## src/rtl/fp8_e4m3_pkg.sv

```systemverilog
// rtl/fp8_e4m3_pkg.sv - shared E4M3 constants, reducer state encoding and operand decode helpers
package fp8_e4m3_pkg;

    localparam int         E4M3_BIAS = 7;
    localparam logic [7:0] E4M3_MAX  = 8'h7F;
    localparam int         ACC_FRAC  = 18;

    typedef enum logic [1:0] {
        S_ACCUM,
        S_DRAIN,
        S_CONVERT,
        S_OUTPUT
    } state_t;

    // Significand with the hidden bit made explicit; subnormals have it clear.
    function automatic logic [3:0] e4m3_sig(input logic [6:0] x);
        return {|x[6:3], x[2:0]};
    endfunction

    // Effective exponent: subnormals share the scale of exponent 1.
    function automatic logic [3:0] e4m3_eexp(input logic [6:0] x);
        return (x[6:3] == 4'd0) ? 4'd1 : x[6:3];
    endfunction

endpackage

```

## src/rtl/fp8_e4m3_fix_round.sv

```systemverilog
// rtl/fp8_e4m3_fix_round.sv - signed fixed-point (LSB 2^-18) to E4M3 conversion with RNE and saturation
module fp8_e4m3_fix_round
    import fp8_e4m3_pkg::*;
#(
    parameter int ACC_W = 45
) (
    input  logic [ACC_W-1:0] acc_i,
    output logic [7:0]       data_o,
    output logic             sat_o
);

    // Leading one at or above this bit position means a normal result (exp field >= 1).
    localparam int P_MIN = ACC_FRAC + 1 - E4M3_BIAS;

    logic             sign;
    logic [ACC_W-1:0] mag;
    logic [ACC_W-1:0] norm;
    logic [2:0]       mant;
    logic             guard;
    logic             sticky;
    logic             rnd;
    int               p;
    int               pe;
    int               code;

    // Normalise the magnitude, round to 3 mantissa bits, then clamp.
    // Subnormals are handled by pinning the normalisation point at P_MIN so the
    // hidden bit lands as zero and the mantissa is simply the 2^-9 quantisation.
    // The rounded code is built as {exp, mant} + rnd so a mantissa carry rolls into exp.
    always_comb begin
        sign = acc_i[ACC_W-1];
        mag  = sign ? -acc_i : acc_i;
        p    = 0;
        for (int i = 0; i < ACC_W; i++) begin
            if (mag[i]) begin
                p = i;
            end
        end
        pe     = (p < P_MIN) ? P_MIN : p;
        norm   = mag << (ACC_W - 1 - pe);
        mant   = norm[ACC_W-2 -: 3];
        guard  = norm[ACC_W-5];
        sticky = |norm[ACC_W-6:0];
        rnd    = guard & (sticky | mant[0]);
        code   = norm[ACC_W-1] ? ((pe - ACC_FRAC + E4M3_BIAS) * 8) : 0;
        code   = code + int'(mant) + int'(rnd);
        data_o = 8'h00;
        sat_o  = 1'b0;
        if (code > int'(E4M3_MAX)) begin
            data_o = {sign, E4M3_MAX[6:0]};
            sat_o  = 1'b1;
        end else if (code != 0) begin
            data_o = {sign, code[6:0]};
        end
    end

endmodule

```

## src/rtl/fp8_e4m3_dot_accum.sv

```systemverilog
// rtl/fp8_e4m3_dot_accum.sv - streaming E4M3 dot product with exact wide accumulation and single final rounding
module fp8_e4m3_dot_accum
    import fp8_e4m3_pkg::*;
#(
    parameter int LEN_W = 8
) (
    input  logic       clk,
    input  logic       rst,
    input  logic       in_valid,
    output logic       in_ready,
    input  logic [7:0] in_a,
    input  logic [7:0] in_b,
    input  logic       in_last,
    output logic       out_valid,
    input  logic       out_ready,
    output logic [7:0] out_data,
    output logic       out_sat
);

    localparam int ACC_W = 37 + LEN_W;

    state_t           state_q;
    logic             in_ready_q;
    logic             out_valid_q;
    logic [7:0]       out_data_q;
    logic             out_sat_q;
    logic [LEN_W-1:0] cnt_q;
    logic             drain_q;

    logic             v1_q;
    logic             sgn_q;
    logic [7:0]       prod_q;
    logic [4:0]       sh_q;
    logic             v2_q;
    logic [ACC_W-1:0] term_q;
    logic [ACC_W-1:0] acc_q;

    logic             in_hs;
    logic             out_hs;
    logic             is_last;
    logic [3:0]       sa;
    logic [3:0]       sb;
    logic [3:0]       ea;
    logic [3:0]       eb;
    logic [7:0]       prod_d;
    logic [4:0]       sh_d;
    logic [ACC_W-1:0] mag_d;
    logic [ACC_W-1:0] term_d;
    logic [ACC_W-1:0] acc_d;
    logic [7:0]       conv_data;
    logic             conv_sat;

    assign in_ready  = in_ready_q;
    assign out_valid = out_valid_q;
    assign out_data  = out_data_q;
    assign out_sat   = out_sat_q;

    assign in_hs   = in_valid && in_ready_q;
    assign out_hs  = out_valid_q && out_ready;
    assign is_last = in_last || (cnt_q == '1);

    // Operand decode, exact product and alignment shift; then place into the accumulator frame.
    always_comb begin
        sa     = e4m3_sig(in_a[6:0]);
        sb     = e4m3_sig(in_b[6:0]);
        ea     = e4m3_eexp(in_a[6:0]);
        eb     = e4m3_eexp(in_b[6:0]);
        prod_d = {4'b0000, sa} * {4'b0000, sb};
        sh_d   = {1'b0, ea} + {1'b0, eb} - 5'd2;
        mag_d  = {{(ACC_W-8){1'b0}}, prod_q} << sh_q;
        term_d = sgn_q ? -mag_d : mag_d;
        acc_d  = acc_q + term_q;
    end

    // P1 (decode/multiply) and P2 (shift/negate) pipeline registers.
    always_ff @(posedge clk or posedge rst) begin
        if (rst) begin
            v1_q   <= 1'b0;
            sgn_q  <= 1'b0;
            prod_q <= 8'h00;
            sh_q   <= 5'd0;
            v2_q   <= 1'b0;
            term_q <= '0;
        end else begin
            v1_q <= in_hs;
            if (in_hs) begin
                sgn_q  <= in_a[7] ^ in_b[7];
                prod_q <= prod_d;
                sh_q   <= sh_d;
            end
            v2_q <= v1_q;
            if (v1_q) begin
                term_q <= term_d;
            end
        end
    end

    // P3 accumulator; cleared once the result has been taken.
    always_ff @(posedge clk or posedge rst) begin
        if (rst) begin
            acc_q <= '0;
        end else if (out_hs) begin
            acc_q <= '0;
        end else if (v2_q) begin
            acc_q <= acc_d;
        end
    end

    fp8_e4m3_fix_round #(
        .ACC_W (ACC_W)
    ) u_round (
        .acc_i  (acc_q),
        .data_o (conv_data),
        .sat_o  (conv_sat)
    );

    // Vector sequencing: accept, drain the two pipeline stages, convert once, hold until taken.
    always_ff @(posedge clk or posedge rst) begin
        if (rst) begin
            state_q     <= S_ACCUM;
            in_ready_q  <= 1'b0;
            out_valid_q <= 1'b0;
            out_data_q  <= 8'h00;
            out_sat_q   <= 1'b0;
            cnt_q       <= '0;
            drain_q     <= 1'b0;
        end else begin
            case (state_q)
                S_ACCUM: begin
                    in_ready_q <= !(in_hs && is_last);
                    if (in_hs) begin
                        cnt_q <= cnt_q + LEN_W'(1);
                        if (is_last) begin
                            drain_q <= 1'b0;
                            state_q <= S_DRAIN;
                        end
                    end
                end
                S_DRAIN: begin
                    if (drain_q) begin
                        state_q <= S_CONVERT;
                    end else begin
                        drain_q <= 1'b1;
                    end
                end
                S_CONVERT: begin
                    out_data_q  <= conv_data;
                    out_sat_q   <= conv_sat;
                    out_valid_q <= 1'b1;
                    state_q     <= S_OUTPUT;
                end
                S_OUTPUT: begin
                    if (out_hs) begin
                        out_valid_q <= 1'b0;
                        in_ready_q  <= 1'b1;
                        cnt_q       <= '0;
                        state_q     <= S_ACCUM;
                    end
                end
                default: begin
                    state_q <= S_ACCUM;
                end
            endcase
        end
    end

endmodule

```

## config.mk

```make
export PLATFORM = ihp-sg13g2
export DESIGN_NAME = fp8_e4m3_dot_accum
export DESIGN_NICKNAME = d
export VERILOG_FILES = /design/src/rtl/fp8_e4m3_pkg.sv /design/src/rtl/fp8_e4m3_fix_round.sv /design/src/rtl/fp8_e4m3_dot_accum.sv
export SDC_FILE = /design/constraint.sdc
export NUM_CORES = 1
export LEC_CHECK = 0
export BUFFER_PORTS_ARGS = -buffer_cell sg13g2_buf_2
export CAP_MARGIN = 10
export CORE_MARGIN = 22
export CORE_UTILIZATION = 56
export CTS_BUF_LIST = sg13g2_buf_8
export DETAILED_ROUTE_END_ITERATION = 6
export HOLD_SLACK_MARGIN = 0.02
export PLACE_DENSITY = 0.73
export REMOVE_ABC_BUFFERS = 1
export SETUP_SLACK_MARGIN = 0.4
export SLEW_MARGIN = 10
export SYNTH_ARGS = -nofsm -noshare
export SYNTH_HDL_FRONTEND = slang
export SYNTH_HIERARCHICAL = 1
export SYNTH_SLANG_ARGS = --single-unit
```

## constraint.sdc

```tcl
create_clock -name clk -period 4.55 [get_ports clk]
set_input_delay 0 -clock clk [delete_from_list [all_inputs] [get_ports clk]]
set_output_delay 0 -clock clk [all_outputs]
set_load 0.05 [all_outputs]
```

[Word-level counts from Yosys, hierarchy flattened]
Index checks and enable logic that the tools add are counted.
Widths: inputs -> output; s select.
Cells by class
  multiply operators: 1
  order comparisons: 2
  mux-type cells: 70
  bitwise logic cells: 3
  $add $sub $neg: 11
  shifts and indexed selects: 2
  equal/unequal tests: 8
  reduce and logical (&&, ||, !) cells: 21
Operators by type and width (number)
  $mux 45: 4
  $neg 45->45: 2
  $mux 6: 14
  $mux 5: 16
  $add 45x45->45: 1
  $shl 45x32->45: 1
  $shl 8x5->45: 1
  $mux 4: 10
  $reduce_or 40->1: 1
  $add 32x2->32: 1
  $add 32x4->32: 1
  $gt 32x8->1 const B: 1
  $mux 32: 1
  $mux 8: 4
  $reduce_bool 32->1: 1
  $sub 7x32->32 const A: 1
  $add 29x4->29 const B: 1
  $sub 29x6->29 const B: 1
  $pmux 8 s2: 1
  $mux 2: 6
  $mux 3: 4
  $add 8x1->8 const B: 1
  $eq 8x8->1 const B: 1
  $logic_not 4->1: 2
  other kinds (22): 41
Word-level totals
  bits in registers: 128
  logic and storage cells: 132

[Longest topological paths before layout]
Gate-level depths: netlist of run 1.
  depth after elaboration: 57
  mapped depth: 32

[Hierarchy]
The synthesis of run 1 kept the hierarchy.
Modules (own cells, without submodules)
  fp8_e4m3_dot_accum: cells each 1299, area an instance 17582.5 um2, seq. area each 6025.6 um2, times used 1
  fp8_e4m3_fix_round: cells each 1194, area an instance 12467.2 um2, seq. area each 0.0 um2, times used 1

[Worst setup path before layout of run 1]
OpenSTA, ideal clock, no wires.
  path kind: register to register
  start point: reg acc_q[31]
  end point: reg out_data_q[7] (netlist: out_data[7])
  arrival: 3.767 ns
  stages on the path, launching flop included: 28
  library setup time: 0.118 ns
  path slack: 0.665 ns
  cells stage by stage: dfrbpq_1 -> buf_4 -> nor4_1 -> and4_1 -> buf_8 -> nand4_1 -> a221oi_1 -> nand4_1 -> or4_1 -> nor3_1 -> a221oi_1 -> buf_4 -> nand3b_1 -> buf_4 -> and2_1 -> buf_8 -> mux4_1 -> a221oi_1 -> a21o_1 -> a221oi_1 -> buf_4 -> or4_1 -> buf_8 -> nor2_2 -> mux2_1 -> and3_1 -> a21oi_2 -> mux2_1
On the way
  longest elaborated chain between the ends: 27
  elaborated cells on any way between the ends: 32
Ends and longest elaborated chain
  from (decl): RTL line fp8_e4m3_dot_accum.sv:36  | logic [ACC_W-1:0] acc_q;
  from (signal assigned): RTL line fp8_e4m3_dot_accum.sv:101  | acc_q <= '0;
  from (signal assigned): RTL line fp8_e4m3_dot_accum.sv:103  | acc_q <= '0;
  from (signal assigned): RTL line fp8_e4m3_dot_accum.sv:105  | acc_q <= acc_d;
  $neg 45->45: RTL line fp8_e4m3_fix_round.sv:32  | mag = sign ? -acc_i : acc_i;
  $mux 45 *: RTL line fp8_e4m3_fix_round.sv:32
  parallel branches: the longest is 21 deep, another holds $mux 6
  $add 32x2->32 *: RTL line fp8_e4m3_fix_round.sv:46  | code = code + int'(mant) + int'(rnd);
  parallel branches: the longest is 2 deep, another holds $gt 32x8->1
  $mux 8 *: RTL line fp8_e4m3_fix_round.sv:49  | if (code > int'(E4M3_MAX)) begin
  named net conv_data[7]: RTL line fp8_e4m3_dot_accum.sv:50  | logic [7:0] conv_data;
  to (signal assigned): RTL line fp8_e4m3_dot_accum.sv:147  | out_data_q <= conv_data;
  to (decl): RTL line fp8_e4m3_dot_accum.sv:25  | logic [7:0] out_data_q;
Mark *: on every way through the listed nets, which the timed path passes.
A chain may end at the register's enable or synchronous reset.

[Final worst setup path of run 1]
  start point: reg acc_q[1]
  end point: reg out_data_q[7] (netlist: out_data[7])
On the way
  longest elaborated chain between the ends: 57
  elaborated cells on any way between the ends: 62
Ends and longest elaborated chain (RTL line)
  $neg 45->45: fp8_e4m3_fix_round.sv:32
  $mux 45 *: fp8_e4m3_fix_round.sv:32
  parallel branches: the longest is 51 deep, another holds $mux 4
  $add 32x2->32 *: fp8_e4m3_fix_round.sv:46
  parallel branches: the longest is 2 deep, another holds $gt 32x8->1
  $mux 8 *: fp8_e4m3_fix_round.sv:49
  named net conv_data[7]: fp8_e4m3_dot_accum.sv:50
Marked as above.

==> results of run 1 <==
==> worst max path at each step <==
| stage | startpoint | end | slack, ns | cells after the start |
|---|---|---|---|---|
| floorplan | acc_q[44]$_DFFE_PP0P_ | out_data[7]$_DFFE_PP0P_ | -2.78 | 19 |
| global placement | acc_q[2]$_DFFE_PP0P_ | out_data[7]$_DFFE_PP0P_ | 0.06 | 24 |
| detailed placement | acc_q[2]$_DFFE_PP0P_ | out_data[7]$_DFFE_PP0P_ | -0.08 | 24 |
| CTS | acc_q[2]$_DFFE_PP0P_ | out_data[7]$_DFFE_PP0P_ | 0.40 | 24 |
| global route | acc_q[11]$_DFFE_PP0P_ | out_data[0]$_DFFE_PP0P_ | 0.31 | 28 |
| finish | acc_q[1]$_DFFE_PP0P_ | out_data[7]$_DFFE_PP0P_ | 0.39 | 24 |
==> routing by layer <==
layer	vias up	GRT usage (%)
Metal5	-	0
Metal4	13	1.24
Metal3	1073	15.8
Metal2	8535	29.7
Metal1	9234	-
==> state kept, by name (all words and copies together), names as in the netlist, 2 cells and up <==
signal / flops
state_q: 2
cnt_q: 8
acc_q: 45
prod_q: 8
out_data: 8
term_q: 40
sh_q: 5
==> Yosys cell counts (57+ instances only) <==
cell type and instances:
nor2_1 298, nand2_1 258, o21ai_1 196, a21oi_1 172
buf_1 171, dfrbpq_1 123, nand3_1 118, xnor2_1 102
mux2_1 96, inv_1 95, and2_1 80, nor3_1 78
a22oi_1 57
==> logic make-up after synthesis <==
logic type	after synthesis	share of synthesized area, %
compound gates	538	18.3
xor+xnor	151	7.29
buf+inv	352	9.38
flops	123	20.1
mux	118	8.53
simple gates	1211	36.4
==> stage by stage <==
stage | hold slack (ns) | setup slack, ns | TNS [ns]
floorplan | 0.117 | -2.78 | -23.47
detailed placement | 0.236 | -0.0756 | -0.105
CTS | 0.0221 | 0.402 | 0
global placement | 0.229 | 0.0617 | 0
finish | 0.0621 | 0.394 | 0
global route | 0.0224 | 0.311 | 0
==> worst reg2reg max path, stage by stage (launching register included) <==
cell      delay, ns
dfrbpq_2       0.21
nor4_2         0.22
and4_2         0.30
nand4_1        0.11
buf_2          0.11
a221oi_1       0.20
nand4_1        0.22
or4_1          0.27
o21ai_1        0.12
a221oi_1       0.14
buf_2          0.12
buf_2          0.11
o21ai_1        0.17
nor2b_1        0.23
buf_2          0.14
buf_1          0.16
nand3_1        0.17
nand3_1        0.11
a221oi_1       0.10
or4_1          0.25
nor2_2         0.14
mux2_1         0.20
and3_1         0.10
a21oi_2        0.06
mux2_1         0.10
==> area by class of cell <==
type,count,area share [%]
inverters,96,1.61
flip-flops and latches,123,18.6
multi-input cells,2018,65.6
clock inverters,5,0.0835
repair buffers,421,10.7
clock buffers,49,3.54
==> what timing repair did <==
action / 4_1_cts / 5_1_grt
gates resized for setup: 20 / 53
hold buffers: 19 / 0
setup endpoints to repair: 9 / 9
pin swaps: 21 / 44
setup buffers: 29 / 65
endpoints found under the hold margin: 13 / 0
==> results by group, run 1 <==
Run status
  – Status: complete, but fails checks
  – Failing checks: max-fanout violations

Floorplan
  – Die ar.: 0.0760 sq mm
  – Die H: 276 um
  – Cell row count: between 60 and 70
  – Core box area: approximately 0.053 sq mm
  – Tap cells: 0
  – Starting density of the core: 56.3%
  – Die width: 276 um
  – # IOs: 32

Timing
  – RSZ-0062 raised after global routing: yes
  – Worst-Margin Slew: 0.575 ns
  – Final hold vios: 0
  – Highest clock rate: 241 MHz
  – Setup violations, final: 0
  – Fin. max-slew vios: 0
  – Skew final: roughly 0.030 ns
  – Rel. slew slack: between 70 and 80%
  – Period utilization: roughly nine tenths
  – Max-fanout violation count: 1
  – Post-layout min period: approximately 4.2 ns

Cells and area
  – # fillers: 2,953
  – Area of the multi-input gates: 0.0214 sq mm
  – Final Core Density: 61.1%
  – Finished Cell Area: 0.0326 sq mm
  – Fraction of layout cells with a size suffix above 1: around 7.9%
  – FF+latch area: just over 0.006 sq mm
  – Commonest non-fill, non-tap cell in the layout: buf_1
  – Finished Layout Cells: 2,712
  – Most frequent cells in the layout: buf_1 (312), nor2_1 (297), nand2_1 (257)
  – # diodes: 0
  – Final #Nets: around 2,700
  – Area Growth Syn to Fin: 8.52%

CTS
  – CTS root buf: buf_8
  – H-tree depth: 5
  – Num CTS Buffers: 49
  – Sink Count: about 120
  – Skew-Pair Late Insertion Delay: ~0.32 ns
  – TritonCTS clock tree: done
  – Maximum clock path buffer count: 3
  – Clock-pin slew on the worst setup and hold paths: 0.03 ns

Synthesis
  – Top FF cell, synth: dfrbpq_1
  – Area leader, netlist: dfrbpq_1
  – Synth top area share: between 20% and 30%
  – Yosys cell types: 37
  – Mapped cell area: around 0.03 sq mm
  – Seq/Total Area, Yosys: between 20% and 30%
  – Synth top area cells: dfrbpq_1 (20%), nor2_1 (7.2%), nand2_1 (6.2%), o21ai_1 (5.9%), mux2_1 (5.8%)
  – Syn Inst Count: 2,493
  – Synth warnings: 4
  – Synth Area per Inst: around 12 sq um
  – #FFs+latches synth: 123

Route
  – Via density: slightly below 7
  – Max Used Layer: Metal5
  – Final WL: 68.0 mm
  – Via count: about 19,000
  – Router iterations before antenna repair: 5
  – Metal4 WL: approximately 7.1 mm
  – WL/cell: between 20 and 30 um
  – Detailed router's first-iteration violation count: 1,428
  – DRC: 0
  – Metal3 wire len: about 27 mm
  – Routed Antenna Nets: 0
  – Metal2 WL: 34.0 mm

Setup path
  – Slowest CP cell: and4_2
  – R2R setup slack: 0.39 ns
  – Crit-path most repeated cell: buf_2
  – Crit path cell chain: nor4_2 > and4_2 > nand4_1 > buf_2 > a221oi_1 > nand4_1 > or4_1 > o21ai_1 > a221oi_1 > buf_2 > buf_2 > o21ai_1 > nor2b_1 > buf_2 > buf_1 > nand3_1 > nand3_1 > a221oi_1 > or4_1 > nor2_2 > mux2_1 > and3_1 > a21oi_2 > mux2_1
  – RR Endpoint: out_data[7]$_DFFE_PP0P_
  – CP Class: flip-flop to flip-flop
  – CP bufs+invs: 5
  – Critical Path Source Type: flip-flop
  – Crit path DAT: between 4 and 5 ns
  – CP delay by family, top: simple AND/OR/NAND/NOR gates
  – Reg2reg path depth: 24
  – CP peak stage delay: around 0.3 ns
  – Critical path peak fanout: 6
  – Worst setup EP type: flip-flop
  – Critical path required time: 4.75 ns
  – RR Startpoint: acc_q[1]$_DFFE_PP0P_

GRT
  – Vias in the first global route: between 15,000 and 20,000
  – Total gr overflow: 0
  – Largest net degree at the start of global routing: 17
  – Initial antenna violation count: 0
  – Gr usage total: 11.3%
  – First-pass GRT wire length: between 100 and 150 mm

Placed design
  – Placed cell area: 0.0301 sq mm
  – IO Port Bufs: 31
  – Hpwl dp: 54.0 mm
  – Placed Cells: roughly 2,500
  – GPL Wtd Cong: approximately 0.58

Hold path
  – Type of the worst min-delay path: input pin to asynchronous set/reset pin

Run
  – Max cap viols: 0
Power of run 1 is not shown: default switching activity piles up to over one toggle a cycle in this logic, so the estimate is an artifact.
==> inputs of run 2 (changes only) <==
--- a/config.mk
+++ b/config.mk
@@ -7,7 +7,6 @@
 export LEC_CHECK = 0
 export BUFFER_PORTS_ARGS = -buffer_cell sg13g2_buf_2
 export CAP_MARGIN = 10
-export CORE_MARGIN = 22
 export CORE_UTILIZATION = 56
 export CTS_BUF_LIST = sg13g2_buf_8
 export DETAILED_ROUTE_END_ITERATION = 6
==> run 2 against run 1 <==
  * The run still ends with max-fanout violations unresolved
  * Final cell count is 0.37% higher
  * Clock skew decreased by 0.013 ns
  * Global-route usage up 0.82 points
  * First-iteration DRC count is 25% higher
  * Hold slack got worse by 0.022 ns
  * Maximum frequency rose by 1.6%
  * Core utilization is 1.6 points higher
  * Largest cell class unchanged
==> results by group, run 2 (synthesized netlist as in run 1, its figures left out) <==
Run status
  – Status: complete, but fails checks
  – Failing checks: max-fanout violations

Cells and area
  – Fraction of layout cells with a size suffix above 1: 8.63% (+0.78 points)
  – Largest registers: acc_q x45, term_q x40
  – FF+latch area: 0.00604 sq mm (-0.15%)
  – # diodes: 0 (unchanged)
  – Finished Layout Cells: 2,722 (+0.37%)
  – Largest register FFs: 45 (unchanged)
  – # fillers: 2,847 (-3.6%)
  – Final #Nets: 2,740 (+0.37%)
  – Commonest non-fill, non-tap cell in the layout: buf_1
  – Top reg by flops: acc_q
  – Most frequent cells in the layout: buf_1 (314), nor2_1 (294), nand2_1 (253)
  – Area of the multi-input gates: 0.0214 sq mm (+0.27%)
  – Area Growth Syn to Fin: 9.56%

Setup path
  – CP Class: flip-flop to flip-flop
  – Worst setup EP type: flip-flop
  – Critical Path Source Type: flip-flop
  – Critical path peak fanout: 8 (+2)
  – Reg2reg path depth: 25 (+4.2%)
  – Critical path required time: 4.74 ns (about the same)
  – Crit path DAT: 4.28 ns (-0.07 ns)

Timing
  – Setup TNS: 0 ns (unchanged)
  – Final hold slack: 0.0405 ns (-0.0216 ns)
  – Post-layout min period: 4.09 ns (-0.0659 ns)
  – Worst-Margin Slew: 0.577 ns (+0.00202 ns)
  – Final hold vios: 0 (unchanged)
  – Fin. max-slew vios: 0 (unchanged)
  – Rel. slew slack: 77.0% (-0.081 points)
  – Max-fanout violation count: 1 (unchanged)
  – Skew final: 0.0163 ns (-0.0133 ns)
  – Setup violations, final: 0 (unchanged)
  – Period utilization: 89.9% (-1.4 points)
  – Worst setup margin: 0.459 ns (+0.0659 ns)
  – Highest clock rate: 244 MHz (+1.6%)
  – RSZ-0062 raised after global routing: yes

CTS
  – Skew-Pair Late Insertion Delay: 0.31 ns (about the same)
  – Num CTS Buffers: 49 (unchanged)
  – Sink Count: 123 (unchanged)
  – CTS root buf: buf_8
  – TritonCTS clock tree: done
  – Maximum clock path buffer count: 3 (unchanged)
  – H-tree depth: 5 (unchanged)
  – Clock-pin slew on the worst setup and hold paths: 0.03 ns (about the same)

Placed design
  – Place WS: 0.0719 ns (+0.148 ns)
  – GPL Wtd Cong: 0.531 (-7.8%)
  – Hpwl dp: 54.4 mm (+0.86%)
  – Placed Cells: 2,555 (+0.39%)
  – IO Port Bufs: 31 (unchanged)

GRT
  – Vias in the first global route: 17,300 (+0.61%)
  – Largest net degree at the start of global routing: 17 (unchanged)
  – Initial antenna violation count: 0 (unchanged)
  – First-pass GRT wire length: 107 mm (+0.77%)
  – Total gr overflow: 0 (unchanged)
  – Gr usage total: 12.1% (+0.82 points)

Route
  – Router iterations before antenna repair: 5 (unchanged)
  – Metal4 WL: 7.41 mm (+4.7%)
  – Metal3 wire len: 27.2 mm (+1.6%)
  – Routed Antenna Nets: 0 (unchanged)
  – WL/cell: 25.4 um (+1.4%)
  – Final WL: 69.1 mm (+1.7%)
  – Via density: 7.06 (+1.5%)
  – DRC: 0 (unchanged)
  – Metal2 WL: 34.4 mm (+1.2%)
  – Detailed router's first-iteration violation count: 1,785 (+25%)
  – Via count: 19,200 (+1.9%)

Floorplan
  – Core box area: 0.0525 sq mm (-1.6%)
  – Tap cells: 0 (unchanged)
  – Starting density of the core: 57.3% (+0.94 points)
  – Die width: 267 um (-3.3%)
  – Die H: 267 um (-3.3%)
  – Cell row count: 60 (-1.6%)
  – Die ar.: 0.0711 sq mm (-6.4%)
  – # IOs: 32 (unchanged)

Run
  – Max cap viols: 0 (unchanged)

Hold path
  – Type of the worst min-delay path: input pin to asynchronous set/reset pin
run 2: cell types whose count changed in the layout (fill, tap and decap cells not counted), moves of 4 or more:
cell      before  now
buf_2         78   74
buf_4         10   14
buf_8         51   60
dfrbpq_1     108  113
dfrbpq_2      15   10
nand2_1      257  253
nand2_2        2    6
run 2: worst max-delay path, stage by stage (launching register included):
cell and delay [ns]:
dfrbpq_2 0.19, nor4_2 0.21, and4_2 0.30, buf_8 0.10, buf_1 0.13, nand4_1 0.19, a221oi_1 0.19, and4_1 0.20
buf_1 0.08, nand2_1 0.07, a21o_1 0.14, a221oi_1 0.23, buf_8 0.15, buf_4 0.11, a21oi_1 0.09, or4_1 0.23
mux4_1 0.21, nand2b_1 0.09, o21ai_1 0.05, a221oi_1 0.12, or4_1 0.27, nor2_2 0.14, mux2_1 0.21, and3_1 0.10
a21oi_2 0.06, mux2_1 0.10
run 2: stage by stage:
stage	util [%]	area, sq um
after floorplan	-	27800
after global placement	57.6	30200
after detailed placement	57.6	30200
after CTS	61.0	32000
after global routing	62.7	32900
final	62.7	32900
run 2: routing by layer:
metal | GRT usage (%) | up-vias | share of wire, %
Metal4 | 1.46 | 18 | 11
Metal1 | - | 9251 | -
Metal5 | 0 | - | 0.12
Metal3 | 16.9 | 1171 | 39
Metal2 | 31.7 | 8776 | 50
run 2: final cells by class:
class,count,share of cell area (%)
clock buffers,49,3.51
inverters,96,1.60
multi-input cells,2018,65.1
repair buffers,431,11.3
flip-flops and latches,123,18.4
clock inverters,5,0.0827
run 2: what timing repair did:
item	in CTS	in global routing
setup endpoints to repair	9	9
hold endpoints to repair	13	0
setup buffers	27	69
pin swaps	15	59
resized for setup	17	91
hold buffers	17	0
run 2: path summary, 6_finish.rpt:
kind                                             from                       to  slack [ns]
worst max-delay path             acc_q[8]$_DFFE_PP0P_  out_data[7]$_DFFE_PP0P_        0.46
worst min-delay path                              rst           v2_q$_DFF_PP0_        0.04
worst max register to register   acc_q[8]$_DFFE_PP0P_  out_data[7]$_DFFE_PP0P_        0.46
worst min register to register  prod_q[1]$_DFFE_PP0P_    prod_q[1]$_DFFE_PP0P_        0.28
max in group asynchronous                         rst  out_data[5]$_DFFE_PP0P_        3.49
min in group clk                              in_b[5]      sh_q[2]$_DFFE_PP0P_        0.07
Power of run 2 is left out for the same reason.
